--- config.mk ---
export PLATFORM = asap7
export DESIGN_NAME = pulse_stretch_moore_flat
export DESIGN_NICKNAME = d
export VERILOG_FILES = /design/src/rtl/pulse_stretch_moore_if.sv /design/src/rtl/pulse_stretch_moore.sv /design/src/flat_wrapper.sv
export SDC_FILE = /design/constraint.sdc
export NUM_CORES = 1
export LEC_CHECK = 0
export ABC_AREA = 0
export BUFFER_PORTS_ARGS = -buffer_cell BUFx2_ASAP7_75t_R
export CAP_MARGIN = 15
export CORE_AREA = 1 1 6.6 6.8
export CORNER = TC
export DETAILED_ROUTE_END_ITERATION = 16
export DIE_AREA = 0 0 7.6 7.8
export SLEW_MARGIN = 20
export SYNTH_ARGS = -nofsm -noshare
export SYNTH_HDL_FRONTEND = slang
export SYNTH_SLANG_ARGS = --single-unit
--- constraint.sdc ---
# times in ps, capacitances in fF
create_clock -name in_clk -period 550 [get_ports in_clk]
set_clock_uncertainty 20 [all_clocks]
set_input_delay 82.5 -clock in_clk [delete_from_list [all_inputs] [get_ports in_clk]]
set_output_delay 82.5 -clock in_clk [all_outputs]
set_load 2 [all_outputs]
--- src/rtl/pulse_stretch_moore_if.sv ---
// Trigger/level bundle for pulse_stretch_moore.
// master drives in_i; slave returns o_q, o_busy, o_st.
interface pulse_stretch_moore_if;
  logic       in_i;
  logic       o_q;
  logic       o_busy;
  logic [1:0] o_st;

  modport master (
    output in_i,
    input  o_q,
    input  o_busy,
    input  o_st
  );

  modport slave (
    input  in_i,
    output o_q,
    output o_busy,
    output o_st
  );
endinterface

--- src/rtl/pulse_stretch_moore.sv ---
// Moore pulse-to-level regenerator: strobe -> WIDTH high, GAP low guard.
// Ports: in_clk, in_rst (async, active-low), io.slave (in_i/o_q/o_busy/o_st).
// PULSE_STRETCH_RETRIGGER_EN: in_i in HIGH reloads the high phase.
module pulse_stretch_moore #(
  parameter int WIDTH = 4,
  parameter int GAP   = 2,
  parameter int CNT_W = 8
) (
  input  logic                 in_clk,
  input  logic                 in_rst,
  pulse_stretch_moore_if.slave io
);

  typedef enum logic [1:0] {
    S_IDLE = 2'd0,
    S_HIGH = 2'd1,
    S_GAP  = 2'd2
  } state_t;

  localparam logic [CNT_W-1:0] W_LD =
    CNT_W'(WIDTH - 1);
  localparam logic [CNT_W-1:0] G_LD =
    CNT_W'(GAP - 1);
  localparam logic [CNT_W-1:0] ONE =
    CNT_W'(1);

  state_t           state;
  logic [CNT_W-1:0] cnt;
  logic             q_r;
  logic             busy_r;

  // Outputs are registered next to the state so
  // they always match the state they decode.
  always_ff @(posedge in_clk or negedge in_rst) begin
    if (!in_rst) begin
      state  <= S_IDLE;
      cnt    <= '0;
      q_r    <= 1'b0;
      busy_r <= 1'b0;
    end else begin
      case (state)
        S_IDLE: begin
          if (io.in_i) begin
            state  <= S_HIGH;
            cnt    <= W_LD;
            q_r    <= 1'b1;
            busy_r <= 1'b1;
          end
        end
        S_HIGH: begin
`ifdef PULSE_STRETCH_RETRIGGER_EN
          // Reload beats the exit to GAP.
          if (io.in_i) begin
            cnt <= W_LD;
          end else if (cnt != '0) begin
            cnt <= cnt - ONE;
          end else begin
            state  <= S_GAP;
            cnt    <= G_LD;
            q_r    <= 1'b0;
            busy_r <= 1'b1;
          end
`else
          if (cnt != '0) begin
            cnt <= cnt - ONE;
          end else begin
            state  <= S_GAP;
            cnt    <= G_LD;
            q_r    <= 1'b0;
            busy_r <= 1'b1;
          end
`endif
        end
        S_GAP: begin
          if (cnt != '0) begin
            cnt <= cnt - ONE;
          end else begin
            state  <= S_IDLE;
            q_r    <= 1'b0;
            busy_r <= 1'b0;
          end
        end
        default: begin
          // Illegal code 3 falls back to IDLE.
          state  <= S_IDLE;
          cnt    <= '0;
          q_r    <= 1'b0;
          busy_r <= 1'b0;
        end
      endcase
    end
  end

  assign io.o_q    = q_r;
  assign io.o_busy = busy_r;
  assign io.o_st   = state;

endmodule

--- src/flat_wrapper.sv ---
// flat-port wrapper written by rule: the top's interface ports become plain ports
module pulse_stretch_moore_flat 
#(
  parameter int WIDTH = 4,
  parameter int GAP   = 2,
  parameter int CNT_W = 8
)
  (in_clk, in_rst, io_in_i, io_o_q, io_o_busy, io_o_st);
  pulse_stretch_moore_if io_i ();
  input  logic in_clk;
  input  logic in_rst;
  input wire logic [$bits(io_i.in_i)-1:0] io_in_i;
  output wire logic [$bits(io_i.o_q)-1:0] io_o_q;
  output wire logic [$bits(io_i.o_busy)-1:0] io_o_busy;
  output wire logic [$bits(io_i.o_st)-1:0] io_o_st;
  assign io_i.in_i = io_in_i;
  assign io_o_q = io_i.o_q;
  assign io_o_busy = io_i.o_busy;
  assign io_o_st = io_i.o_st;
  pulse_stretch_moore #(.WIDTH(WIDTH), .GAP(GAP), .CNT_W(CNT_W)) u_core (.in_clk(in_clk), .in_rst(in_rst), .io(io_i));
endmodule
--- asap7_excerpts/config.mk ---
# Some lines of asap7/config.mk
# A value set with ?= is a default, which the design's own settings replace.
export DONT_USE_CELLS          = *x1p*_ASAP7* *xp*_ASAP7*
export DONT_USE_CELLS          += SDF* ICG*
export MIN_ROUTING_LAYER       ?= M2
export MIN_CLK_ROUTING_LAYER   ?= M4
export MAX_ROUTING_LAYER       ?= M7
--- asap7_excerpts/tech.lef ---
# Some lines of asap7/lef/asap7_tech_1x_201209.lef
LAYER M1
  TYPE ROUTING ;
  DIRECTION VERTICAL ;
  PITCH 0.036 ;
  WIDTH 0.018 ;
END M1
LAYER M2
  TYPE ROUTING ;
  DIRECTION HORIZONTAL ;
  WIDTH 0.018 ;
  PITCH 0.045 0.036 ;
END M2
LAYER M3
  TYPE ROUTING ;
  DIRECTION VERTICAL ;
  PITCH 0.036 ;
  WIDTH 0.018 ;
END M3
LAYER M4
  TYPE ROUTING ;
  DIRECTION HORIZONTAL ;
  PITCH 0.048 ;
  WIDTH 0.024 ;
END M4
LAYER M5
  TYPE ROUTING ;
  DIRECTION VERTICAL ;
  PITCH 0.048 ;
  WIDTH 0.024 ;
END M5
LAYER M6
  TYPE ROUTING ;
  DIRECTION HORIZONTAL ;
  PITCH 0.064 ;
  WIDTH 0.032 ;
END M6
LAYER M7
  TYPE ROUTING ;
  DIRECTION VERTICAL ;
  PITCH 0.064 ;
  WIDTH 0.032 ;
  TYPE ROUTING ;
  DIRECTION VERTICAL ;
END M7
# Some lines of asap7/lef/asap7sc7p5t_28_R_1x_220121a.lef
SITE asap7sc7p5t
  CLASS CORE ;
  SIZE 0.054 BY 0.270 ;
END asap7sc7p5t
--- asap7_excerpts/setRC.tcl ---
# Some lines of asap7/setRC.tcl
# kohm/um and fF/um, for estimates until the routed wires are extracted.
set_layer_rc -layer M2 -resistance 4.62311E-02 -capacitance 1.84542E-01
set_layer_rc -layer M3 -resistance 3.63251E-02 -capacitance 1.53955E-01
set_layer_rc -layer M4 -resistance 2.03083E-02 -capacitance 1.89434E-01
set_layer_rc -layer M5 -resistance 1.93005E-02 -capacitance 1.71593E-01
set_layer_rc -layer M6 -resistance 1.18619E-02 -capacitance 1.76146E-01
set_layer_rc -layer M7 -resistance 1.25311E-02 -capacitance 1.47030E-01
set_wire_rc -signal -resistance 3.23151E-02 -capacitance 1.73323E-01
set_wire_rc -clock -resistance 5.13971E-02 -capacitance 1.44549E-01
--- asap7_excerpts/cells.lib ---
/* An excerpt, not the whole library; the values are those that the flow read. It holds, for a
   selection of cell families, the type with the most instances after synthesis of the first run.
   Some cells of the worst setup path after layout of the first run are included. Some of that
   path's arcs have their delay table, with only the index points near the path's slews and loads.
   The other tables are samples, cut to their first index points. Units and nominal conditions, the
   same in each file, are given once. Everything else is left out. */
/* asap7/lib/NLDM/asap7sc7p5t_AO_RVT_TT_nldm_211120.lib.gz */
library (asap7sc7p5t_AO_RVT_TT_nldm_211120) {
  delay_model : table_lookup;
  capacitive_load_unit (1,ff);
  leakage_power_unit : "1pW";
  time_unit : "1ps";
  voltage_unit : "1V";
  nom_temperature : 25;
  nom_voltage : 0.7;
  operating_conditions (PVT_0P7V_25C) {
    process : 1;
    temperature : 25;
    voltage : 0.7;
  }
  cell (AO21x1_ASAP7_75t_R) {
    area : 0.08748;
    leakage_power () {
      value : 121.333;
    }
    pin (Y) {
      direction : output;
      function : "(A1 * A2) + (B)";
    }
    pin (A1) {
      direction : input;
      capacitance : 0.556025;
    }
    pin (A2) {
      direction : input;
      capacitance : 0.57002;
    }
    pin (B) {
      direction : input;
      capacitance : 0.570737;
    }
  }
}
/* asap7/lib/NLDM/asap7sc7p5t_INVBUF_RVT_TT_nldm_220122.lib.gz */
library (asap7sc7p5t_INVBUF_RVT_TT_nldm_211120) {
  lu_table_template (delay_template_7x7_x1) {
    variable_1 : input_net_transition;
    variable_2 : total_output_net_capacitance;
  }
  cell (BUFx2_ASAP7_75t_R) {
    area : 0.0729;
    pin (Y) {
      direction : output;
      function : "A";
      timing () {
        related_pin : "A";
        timing_sense : positive_unate;
        timing_type : combinational;
        cell_rise (delay_template_7x7_x1) {
          index_1 ("40, 80");
          index_2 ("1.44, 2.88, 5.76");
          values ( \
            "27.6291, 31.04, 37.1229", \
            "34.9755, 38.488, 44.615" \
          );
        }
      }
    }
    pin (A) {
      direction : input;
      capacitance : 0.534279;
    }
  }
  cell (INVx1_ASAP7_75t_R) {
    area : 0.04374;
    leakage_power () {
      value : 51.1588;
    }
    pin (Y) {
      direction : output;
      function : "!A";
    }
    pin (A) {
      direction : input;
      capacitance : 0.619928;
    }
  }
  cell (INVx2_ASAP7_75t_R) {
    area : 0.05832;
    pin (Y) {
      direction : output;
      function : "!A";
      timing () {
        related_pin : "A";
        timing_sense : negative_unate;
        timing_type : combinational;
        cell_rise (delay_template_7x7_x1) {
          index_1 ("40, 80, 160, 320");
          index_2 ("5.76, 11.52, 23.04");
          values ( \
            "27.8112, 39.6002, 62.1793", \
            "38.1003, 53.869, 77.4781", \
            "52.263, 74.0819, 105.708", \
            "71.2707, 101.886, 145.512" \
          );
        }
      }
    }
    pin (A) {
      direction : input;
      capacitance : 1.19281;
    }
  }
}
/* asap7/lib/NLDM/asap7sc7p5t_SEQ_RVT_TT_nldm_220123.lib */
library (asap7sc7p5t_SEQ_RVT_TT_nldm_220123) {
  lu_table_template (delay_template_7x7) {
    variable_1 : input_net_transition;
    variable_2 : total_output_net_capacitance;
  }
  power_lut_template (passive_power_template_7x1) {
    variable_1 : input_transition_time;
  }
  cell (DFFASRHQNx1_ASAP7_75t_R) {
    area : 0.37908;
    leakage_power () {
      value : 288.555;
    }
    pin (QN) {
      direction : output;
      function : "IQN";
      timing () {
        related_pin : "CLK";
        timing_sense : non_unate;
        timing_type : rising_edge;
        cell_fall (delay_template_7x7) {
          index_1 ("20, 40");
          index_2 ("2.88, 5.76, 11.52");
          values ( \
            "72.3062, 85.7377, 107.359", \
            "77.9739, 91.4094, 113.046" \
          );
        }
      }
    }
    pin (CLK) {
      direction : input;
      capacitance : 0.462899;
      internal_power () {
        when : "(!D * !RESETN * !SETN * !QN)";
        rise_power (passive_power_template_7x1) {
          index_1 ("5, 10, 20");
          values ( \
            "0.267014, 0.264108, 0.259228" \
          );
        }
      }
    }
    pin (D) {
      direction : input;
      capacitance : 0.561679;
    }
    pin (RESETN) {
      direction : input;
      capacitance : 0.73979;
    }
    pin (SETN) {
      direction : input;
      capacitance : 1.07945;
    }
    ff (IQN,IQNN) {
      clear : "!SETN";
      clocked_on : "CLK";
      next_state : "!D";
      preset : "!RESETN";
    }
  }
}
Use of the excerpt's cells after synthesis of the first run --
Cells by type:
- DFFASRHQNx1 | count 11, area of all instances 4.170 um2
- INVx1 | count 8, area of all instances 0.350 um2
- AO21x1 | count 7, area of all instances 0.612 um2
- BUFx2 | count 3, area of all instances 0.219 um2
- INVx2 | count 1, area of all instances 0.058 um2
- other types (20) | count 48, area of all instances 5.730 um2
- total | count 78, area of all instances 11.139 um2

Slew, load and delay along the final worst setup path of the first run --
With extracted wires. A load is pins plus wire; the timer also models wire resistance, so a delay can differ from the table's value at that load.
Launch: path kind register to output, launch clock arrival 40.0 ps
Arcs:
- DFFASRHQNx1 | pins CLK to QN, edge in and out rise to fall, wire delay to the input 0.0 ps, input transition 20.9 ps, fanout 15, load capacitance 11.34 fF, arc delay 106.1 ps, output arrival 146.1 ps
- INVx2 | pins A to Y, edge in and out fall to rise, wire delay to the input 1.6 ps, input transition 96.0 ps, fanout 8, load capacitance 6.76 fF, arc delay 43.7 ps, output arrival 191.3 ps
- BUFx2 | pins A to Y, edge in and out rise to rise, wire delay to the input 0.6 ps, input transition 53.0 ps, fanout 1, load capacitance 2.18 fF, arc delay 31.7 ps, output arrival 223.7 ps
At the end point: arrival time 223.8 ps, required time 447.5 ps, setup slack 223.7 ps

==> results of run 1 <==
-- worst max-delay path, stage by stage (launching register included) --
cell and delay, ps:
DFFASRHQNx1 106, INVx2 44, BUFx2 32
-- where the power goes --
group	internal [W]	leakage (nW)	switching (W)	total, W
clock	0.00000737	0.273	0.00000835	0.0000157
sequential	0.0000346	1.84	0.0000163	0.0000508
combinational	0.0000485	6.22	0.0000372	0.0000857
-- layout make-up --
type / instances / area (um2)
Clock buffer: 4 / 0.2916
Fill cell: 177 / 18.52
Inverter: 9 / 0.4082
Multi-Input combinational cell: 52 / 6.007
Sequential cell: 11 / 4.170
Tap cell: 42 / 1.225
Tie cell: 11 / 0.4811
Timing Repair Buffer: 6 / 0.4374
-- placed cells by master, fill, tap and decap left out --
cell | Yosys | routed
DFFASRHQNx1 | 11 | 11
NAND2x2 | 1 | 1
INVx1 | 8 | 8
AO32x1 | 5 | 5
OA211x2 | 5 | 5
AND2x2 | 4 | 4
AO21x1 | 7 | 7
OR3x1 | 2 | 2
OR4x1 | 1 | 1
AOI21x1 | 1 | 1
AND5x1 | 1 | 1
OA31x2 | 1 | 1
OAI21x1 | 2 | 2
OR2x2 | 1 | 1
AND3x1 | 6 | 6
XNOR2x2 | 4 | 4
AO22x1 | 1 | 1
INVx2 | 1 | 1
AND4x1 | 1 | 1
TIEHIx1 | 1 | 11
AO31x2 | 3 | 3
NAND2x1 | 4 | 4
BUFx2 | 3 | 10
AND4x2 | 2 | 2
-- cells by family (layout without fill, tap and decap cells) --
kind of cell / count (synthesis) / after routing / synth area share (%)
and+or+nand+nor: 23 / 23 / 19.63
AOI/OAI and AO/OA: 25 / 25 / 28.53
xor gates and xnor gates: 4 / 4 / 5.759
other: 1 / 11 / 0.3927
DFF: 11 / 11 / 37.43
buffers and inverters: 14 / 19 / 8.246
-- per-stage QoR --
step	hold slack, ps	power [W]	area [um2]
2_1_floorplan	41.34	0.0001321	11.58
3_3_place_gp	50.46	0.0001360	12.73
3_5_place_dp	50.86	0.0001368	12.73
4_1_cts	17.41	0.0001526	13.02
5_1_grt	16.66	0.0001585	13.02
6_report	16.96	0.0001522	13.02
-- worst min path at each step --
stage / from / end / slack, ps / depth (start not counted)
4_1_cts: in_rst / u_core.cnt[7] / 17 / 1
6_report: in_rst / u_core.cnt[7] / 17 / 1
2_1_floorplan: in_rst / u_core.cnt[0] / 41 / 0
5_1_grt: in_rst / u_core.cnt[7] / 17 / 1
3_3_place_gp: u_core.io.o_busy / u_core.io.o_busy / 50 / 2
3_5_place_dp: u_core.io.o_busy / u_core.io.o_busy / 51 / 2
-- registers in the layout (all words and copies together) (netlist names) --
signal	flops
u_core.cnt	8
u_core.io.o_st	2
u_core.io.o_busy	1
-- routing by layer --
| metal | GRT usage [%] | share of wire (%) | up-vias | routed length [um] |
|---|---|---|---|---|
| M7 | 0 | 0 | - | 0 |
| M6 | 0 | 0 | 0 | 0 |
| M5 | 1.821 | 2.6 | 0 | 5 |
| M4 | 1.516 | 8.2 | 7 | 16 |
| M3 | 7.659 | 46 | 49 | 90 |
| M2 | 10.01 | 42 | 430 | 82 |
| M1 | - | - | 301 | - |
==> metrics.md, run 1 <==
| Metric | Value |
|---|---|
| Clk Tree Root Cell | BUFx2 |
| Number of global-route vias before repair | ~670 |
| Post-synth top cells | DFFASRHQNx1, INVx1, AO21x1, AND3x1 |
| Setup_tns | 0 ps |
| Worst skew pair latency | 41 ps |
| Die width | 7.600 um |
| CTS resizes | 0 |
| Synth warn | 1 |
| Detail Placement HPWL | around 140 um |
| Yosys reg bits | 11 |
| Initial cell density of the core | around a third |
| Async S/R FF share, synth | between 90% and 100% |
| Setup WS pre-CTS | 271.4 ps |
| Min Clock Period, post-route | 326.3 ps |
| Initial detailed-routing violation count | between 50 and 60 |
| CP Capture Point | io_o_q |
| Largest net degree at the start of global routing | 16 |
| Setup crit end kind | output port |
| Fmax | 3064 MHz |
| Ranking of synthesized cells by area | DFFASRHQNx1, AO31x2, XNOR2x2 |
| CTS Buf Count | 3 |
| MaxCap Viol Count | 0 |
| Setup crit start kind | flop |
| Antenna-violating nets left | 0 |
| Post-CTS setup buffer count | 0 |
| Synth cell types | 25 |
| Post-layout util | 41.29% |
| Yosys top cell area share | between 30% and 40% |
| Net count, final | 97 |
| Synth Instances | a little under 80 |
| H-tree Lvls | 1 |
| GRT Total Usage | roughly 4.3% |
| Transition time of the tightest slew-check pin | between 100 and 150 ps |
| Row count | 21 |
| Final setup fails | 0 |
| I/O pin cnt | 7 |
| Pins Over Slew Limit | 0 |
| Clock-pin slew on the worst setup and hold paths | 23 ps |
| First-pass iteration count of the detailed router | 4 |
| Worst setup path startpoint | u_core.io.o_st[0] |
| Power Density | around 12,000 nW/um2 |
| Most used DFF post-synth | DFFASRHQNx1 |
| Clock sinks | 11 |
| Area leader, netlist | DFFASRHQNx1 |
| CP arrival | 224 ps |
| Final hold violations | 0 |
| Status | completed |
| Gp weighted congestion | around 0.46 |
| Crit Path Class | flop to output port |
| Core region area | between 30 and 40 um2 |
| Die area | around 59 um2 |
| Layout area overhead | 16.89% |
| Count leader, synth | DFFASRHQNx1 |
| VDD IR max | approximately 0.0037 V |
| R2r setup slk | 276 ps |
| TritonCTS clock tree | done |
| # DRC | 0 |
| Slew margin rel. | between 60% and 70% |
| Via/cell ratio | roughly 5.8 |
| Avg Cell Area, Syn | 0.1428 um2 |
| First-pass GRT wire length | between 300 and 400 um |
| FF-to-FF End | u_core.cnt[6] |
| RSZ-0062 raised after global routing | no |
| PortBufs | 6 |
| Share of cells above drive strength 1 | around 34% |
| Lkg Pwr | 8.329 nW |
| Period utilisation layout | about three fifths |
| WP data required | between 400 and 500 ps |
| Worst setup margin | 223.7 ps |
| DR vias | between 700 and 800 |
| Placed cells | ~130 |
| Sequential share of the synthesized area | about 37% |
| Antenna diodes | 0 |
| Die H | just under 8 um |
| CP Max Fanout | 15 |
| Hold crit path type | primary input to asynchronous set/reset pin |
| Routed WL | slightly below 200 um |
| Non-Filler Instances | around 140 |
| R2r startpoint | u_core.io.o_st[0] |
| Worst reg-to-reg path cell count | 4 |
| Grt ovf | 0 |
| CTS Hold Buffers Added | 0 |
| Post-Syn Area | roughly 11 um2 |
| Post-DR wirelength/cell | ~1.4 um |
| Clk buf depth | 2 |
(Power assumes the default switching activity.)
==> inputs of run 2 (changes only) <==
==> constraint.sdc (replaced) <==
# times in ps, capacitances in fF
create_clock -name in_clk -period 280 [get_ports in_clk]
set_clock_uncertainty 20 [all_clocks]
set_input_delay 42 -clock in_clk [delete_from_list [all_inputs] [get_ports in_clk]]
set_output_delay 42 -clock in_clk [all_outputs]
set_load 2 [all_outputs]
==> run 2 against run 1 <==
Sequential cell count is the same. Worst hold slack lost 8.9 ps. Sequential share of layout area shrank 1.4 points. Wire length grew 12%. Count of clock-buffer cells in the layout is the same. Largest power group unchanged. Cell count grew 5.2%. Critical path type unchanged. Clock power grew 93%. Combinational power grew 130%. Die area is the same.
==> metrics.md, run 2 (synthesis gave the netlist of run 1 again) <==
| Metric | Value |
|---|---|
| Status | completed |
| Initial detailed-routing violation count | 4 (-92%) |
| CTS Buf Count | 3 (unchanged) |
| Filler Cell Count | 166 (-6.2%) |
| Clk buf depth | 2 (unchanged) |
| First-pass iteration count of the detailed router | 2 (-2) |
| GRT Total Usage | 4.778% (+0.53 points) |
| Crit Path Class | flop to output port |
| Min Clock Period, post-route | around 250 ps |
| VDD IR max | 0.009902 V (+170%) |
| Clock-pin slew on the worst setup and hold paths | 22 ps (-2 ps) |
| CP arrival | 189 ps (-35 ps) |
| Worst setup path startpoint | u_core.io.o_st[0] |
| Net count, final | 104 (+7.2%) |
| Critical path's slowest cell | DFFASRHQNx1 |
| R2r setup slk | 31 ps (-245 ps) |
| FF-to-FF End | u_core.cnt[6] |
| Setup crit end kind | output port |
| Grt ovf | 0 (unchanged) |
| Die width | 7.600 um (unchanged) |
| Post-DR wirelength/cell | 1.528 um (+6.3%) |
| Crit. path cell count | 2 (unchanged) |
| Transition time of the tightest slew-check pin | 63.30 ps (-51.31 ps) |
| Slew margin rel. | 80.22% (+16 points) |
| Initial cell density of the core | 35.32% (unchanged) |
| WP data required | 218 ps (-230 ps) |
| Worst reg-to-reg path cell count | 4 (unchanged) |
| Core region area | 31.54 um2 (unchanged) |
| Via/cell ratio | 5.845 (+0.26%) |
| Share of cells above drive strength 1 | 39.00% (+4.6 points) |
| Gp weighted congestion | 0.4578 (about the same) |
| Clock sinks | 11 (unchanged) |
| Largest Register | u_core.cnt |
| Detail Placement HPWL | 160.5 um (+13%) |
| CP Capture Point | io_o_q |
| First-pass GRT wire length | 357 um (+12%) |
| # DRC | 0 (unchanged) |
| Placed cells | 136 (+3.8%) |
| Period utilisation layout | between 80% and 90% |
| Fmax | between 3000 and 4000 MHz |
| RSZ-0062 raised after global routing | no |
| Die H | 7.800 um (unchanged) |
| CP max stage delay | 81 ps (-25 ps) |
| Setup_tns | 0 ps (unchanged) |
| Routed WL | 217 um (+12%) |
| PortBufs | 6 (unchanged) |
| I/O pin cnt | 7 (unchanged) |
| R2r startpoint | u_core.cnt[3] |
| M3 wire len | 108 um (+20%) |
| Post-CTS setup buffer count | 0 (unchanged) |
| Antenna-violating nets left | 0 (unchanged) |
| Antenna diodes | 0 (unchanged) |
| Clk Tree Root Cell | BUFx2 |
| CTS resizes | 0 (unchanged) |
| MaxCap Viol Count | 0 (unchanged) |
| Die area | 59.28 um2 (unchanged) |
| Power Density | 23,020 nW/um2 (+97%) |
| H-tree Lvls | 1 (unchanged) |
| Commonest non-fill, non-tap cell in the layout | BUFx2 |
| WL M2 | 91 um (+11%) |
| Critical-path cell list | INVx2, BUFx2 |
| DR vias | 830 (+5.5%) |
| Setup crit start kind | flop |
| Number of global-route vias before repair | 778 (+16%) |
| DR top layer | M5 |
| Wire length on M4 | 13 um (-19%) |
| Non-Filler Instances | 142 (+5.2%) |
| Row count | 21 (unchanged) |
| Hold crit path type | primary input to asynchronous set/reset pin |
| Buf/Inv on CP | 2 (unchanged) |
| Largest net degree at the start of global routing | 15 (-1) |
| Largest delay contributor family on the critical path | flip-flops |
| Layout area overhead | 22.12% |
| Final hold violations | 0 (unchanged) |
| Most frequent cells in the layout | BUFx2, DFFASRHQNx1, TIEHIx1 |
| Lkg Pwr | 9.130 nW (+9.6%) |
| CTS Hold Buffers Added | 2 (+2) |
| CP Max Fanout | 8 (-7) |
| TritonCTS clock tree | done |
| Max reg flops | 8 (unchanged) |
| Final setup fails | 0 (unchanged) |
| Pins Over Slew Limit | 0 (unchanged) |
| Worst skew pair latency | 40 ps (about the same) |
## run 2: changes by cell type in the layout (fill, tap and decap cells not counted), sizes merged
cell,previous run,this run
BUF,10,17
## run 2: worst min path at each step
stage	to	cells past startpoint	slack, ps	from
floorplan	u_core.cnt[0]	0	0.8	in_rst
global placement	u_core.cnt[7]	1	26	in_rst
detailed placement	u_core.cnt[7]	1	26	in_rst
CTS	u_core.cnt[7]	3	8	in_rst
global route	u_core.cnt[7]	3	7	in_rst
finish	u_core.cnt[6]	3	8	in_rst
## run 2: layout make-up
class                   count  area [um2]  share of cell area (%)
flip-flops and latches     11       4.170                   30.65
tie cells                  11      0.4811                   3.537
inverters                   9      0.4082                   3.001
multi-input cells          52       6.007                   44.16
clock buffers               4      0.2916                   2.144
repair buffers             13       1.021                   7.503
well taps                  42       1.225                   9.003
## run 2: worst reg2reg max path: stages (launching register included)
cell         delay, ps
DFFASRHQNx1         73
AND5x1              54
AND3x1              39
OA211x2             32
OR3x1               16
## run 2: layer usage
layer | global-route usage (%) | up-vias
M1 | - | 315
M2 | 10.95 | 476
M3 | 9.560 | 31
M4 | 1.309 | 8
M5 | 1.529 | 0
M6 | 0 | 0
M7 | 0 | -
## run 2: through the flow
stage	hold WS, ps	total power (W)	instance area [um2]	setup slack [ps]	utilization (%)
after floorplan	0.8373	0.0002594	11.58	35.40	-
after global placement	26.18	0.0002811	13.17	36.50	41.75
after detailed placement	26.31	0.0002835	13.17	35.36	41.75
after CTS	8.066	0.0003144	13.60	27.51	43.13
after global routing	7.076	0.0003268	13.60	21.44	43.13
final	8.053	0.0003131	13.60	29.13	43.13
## run 2: where the power goes
| group | total, W | switching [W] | internal (W) |
|---|---|---|---|
| sequential | 0.0000846 | 0.0000168 | 0.0000678 |
| combinational | 0.000198 | 0.0000921 | 0.000106 |
| clock | 0.0000303 | 0.0000158 | 0.0000145 |
| total | 0.000313 | 0.000125 | 0.000188 |
==> inputs of run 3 (changes only) <==
--- a/config.mk
+++ b/config.mk
@@ -8,10 +8,14 @@
 export ABC_AREA = 0
 export BUFFER_PORTS_ARGS = -buffer_cell BUFx2_ASAP7_75t_R
 export CAP_MARGIN = 15
+export CELL_PAD_IN_SITES_DETAIL_PLACEMENT = 2
+export CELL_PAD_IN_SITES_GLOBAL_PLACEMENT = 2
 export CORE_AREA = 1 1 6.6 6.8
 export CORNER = TC
+export CTS_BUF_LIST = BUFx4_ASAP7_75t_R
 export DETAILED_ROUTE_END_ITERATION = 16
 export DIE_AREA = 0 0 7.6 7.8
+export PLACE_DENSITY_LB_ADDON = 0.1
 export SLEW_MARGIN = 20
 export SYNTH_ARGS = -nofsm -noshare
 export SYNTH_HDL_FRONTEND = slang
==> run 3 against run 2 <==
Sequential share of layout area down 0.16 points. Worst hold slack got worse by 5.0 ps. Count of clock-buffer cells in the layout is 1 lower. Total power is 2.1% higher. Largest power group unchanged. Highest routed layer unchanged.
==> metrics.md, run 3 (synthesis gave the netlist of run 1 again) <==
| Metric | Value |
|---|---|
| Final setup fails | 0 (unchanged) |
| Slew margin rel. | 78.32% (-1.9 points) |
| DR vias | 831 (+0.12%) |
| Antenna diodes | 0 (unchanged) |
| Period utilisation layout | 90.72% (+1.1 points) |
| Max reg flops | 8 (unchanged) |
| R2r startpoint | u_core.cnt[3] |
| Final hold violations | 0 (unchanged) |
| Share of cells above drive strength 1 | 39.00% (unchanged) |
| CTS Hold Buffers Added | 2 (unchanged) |
| Worst setup path startpoint | u_core.io.o_st[0] |
| Fmax | 3937 MHz (-1.2%) |
| Transition time of the tightest slew-check pin | 69.36 ps (+6.062 ps) |
| CP Max Fanout | 8 (unchanged) |
| WP data required | 218 ps (about the same) |
| Most frequent cells in the layout | DFFASRHQNx1, TIEHIx1, INVx1, BUFx2, AO21x1 |
| Critical-path cell list | INVx2, BUFx2 |
| Initial detailed-routing violation count | 12 (+8) |
| VDD IR max | 0.007912 V (-20%) |
| Grt ovf | 0 (unchanged) |
| Filler Cell Count | 217 (+31%) |
| Post-DR wirelength/cell | 1.634 um (+6.9%) |
| Pins Over Slew Limit | 0 (unchanged) |
| Crit Path Class | flop to output port |
| CTS resizes | 0 (unchanged) |
| Clk buf depth | 2 (unchanged) |
| Design Power | 0.0003197 W (+2.1%) |
| Core region area | 31.54 um2 (unchanged) |
| Die width | 7.600 um (unchanged) |
| Post-CTS setup buffer count | 0 (unchanged) |
| Antenna-violating nets left | 0 (unchanged) |
| Net count, final | 104 (unchanged) |
| First-pass iteration count of the detailed router | 2 (unchanged) |
| MaxCap Viol Count | 0 (unchanged) |
| Power Density | 23,380 nW/um2 (+1.6%) |
| Die H | 7.800 um (unchanged) |
| GRT Total Usage | 5.306% (+0.53 points) |
| Clock sinks | 11 (unchanged) |
| Post-layout util | 43.37% (+0.23 points) |
| H-tree Lvls | 1 (unchanged) |
| Detail Placement HPWL | 173 um (+7.8%) |
| Hold crit path type | primary input to asynchronous set/reset pin |
| Clk Tree Root Cell | BUFx4 |
| Status | completed |
| TritonCTS clock tree | done |
| PortBufs | 6 (unchanged) |
| Number of global-route vias before repair | 836 (+7.5%) |
| RSZ-0062 raised after global routing | no |
| Largest Register | u_core.cnt |
| Setup crit end kind | output port |
| Layout area overhead | 22.78% |
| Initial cell density of the core | 35.32% (unchanged) |
| CP arrival | 192 ps (+3 ps) |
| Worst skew pair latency | 49 ps (+9 ps) |
| Lkg Pwr | 9.266 nW (+1.5%) |
| Via/cell ratio | 5.852 (+0.12%) |
| First-pass GRT wire length | 401 um (+12%) |
| Row count | 21 (unchanged) |
| # DRC | 0 (unchanged) |
| Min Clock Period, post-route | 254.0 ps (+3.157 ps) |
| Gp weighted congestion | 0.4615 (+0.81%) |
| CP max stage delay | 78 ps (-3 ps) |
| Critical path's slowest cell | DFFASRHQNx1 |
| I/O pin cnt | 7 (unchanged) |
| CTS Buf Count | 3 (unchanged) |
| Clock-pin slew on the worst setup and hold paths | 18 ps (-4 ps) |
| Routed WL | 232 um (+6.9%) |
| Largest net degree at the start of global routing | 15 (unchanged) |
| Die area | 59.28 um2 (unchanged) |
| Setup crit start kind | flop |
| Setup_tns | 0 ps (unchanged) |
## run 3: changes by cell type in the layout (fill, tap and decap cells not counted), sizes merged
cell / change
BUF: -1
INV: +1
## run 3: worst max-delay path, delay by kind of cell (launching register included)
family                 cells  cell delay, ps
buffers and inverters      2              63
DFF                        1              78
## run 3: final cells by class
| class | count | area [um2] | area share, % |
|---|---|---|---|
| tie cells | 11 | 0.4811 | 3.518 |
| flip-flops and latches | 11 | 4.170 | 30.49 |
| inverters | 9 | 0.4082 | 2.985 |
| well taps | 42 | 1.225 | 8.955 |
| clock buffers | 3 | 0.3062 | 2.239 |
| repair buffers | 13 | 1.021 | 7.463 |
| clock inverters | 1 | 0.05832 | 0.4264 |
| multi-input cells | 52 | 6.007 | 43.92 |
## run 3: final timing paths
check / end / cells after the start / slack (ps)
min: u_core.io.o_st[0] / 3 / 3
min in group in_clk: u_core.cnt[7] / 4 / 16
max reg2reg: u_core.cnt[6] / 4 / 34
max: io_o_q / 2 / 26
min reg2reg: u_core.io.o_busy / 2 / 50
max in group asynchronous: u_core.cnt[1] / 3 / 219
## run 3: per-layer routing
layer	GRT usage [%]	up-vias	wire length, um
M1	-	315	-
M6	0	0	0
M5	1.675	0	6
M7	0	-	0
M3	11.57	26	124
M4	1.034	7	7
M2	11.47	483	94
## run 3: power breakdown
part	switching (W)	total, W	leakage (nW)	internal [W]
combinational	0.0000918	0.000198	7.02	0.000106
sequential	0.0000164	0.0000843	1.84	0.0000680
clock	0.0000173	0.0000375	0.409	0.0000202
total	0.000126	0.000320	9.27	0.000194
## run 3: metrics by stage
stage / area (um2) / instances / worst slack [ps] / hold slack, ps
floorplan: 11.58 / 88 / 35.40 / 0.8373
global placement: 13.17 / 136 / 36.40 / 27.43
detailed placement: 13.17 / 136 / 36.32 / 27.49
CTS: 13.68 / 142 / 24.77 / 3.466
global route: 13.68 / 142 / 19.72 / 5.110
finish: 13.68 / 142 / 25.97 / 3.008
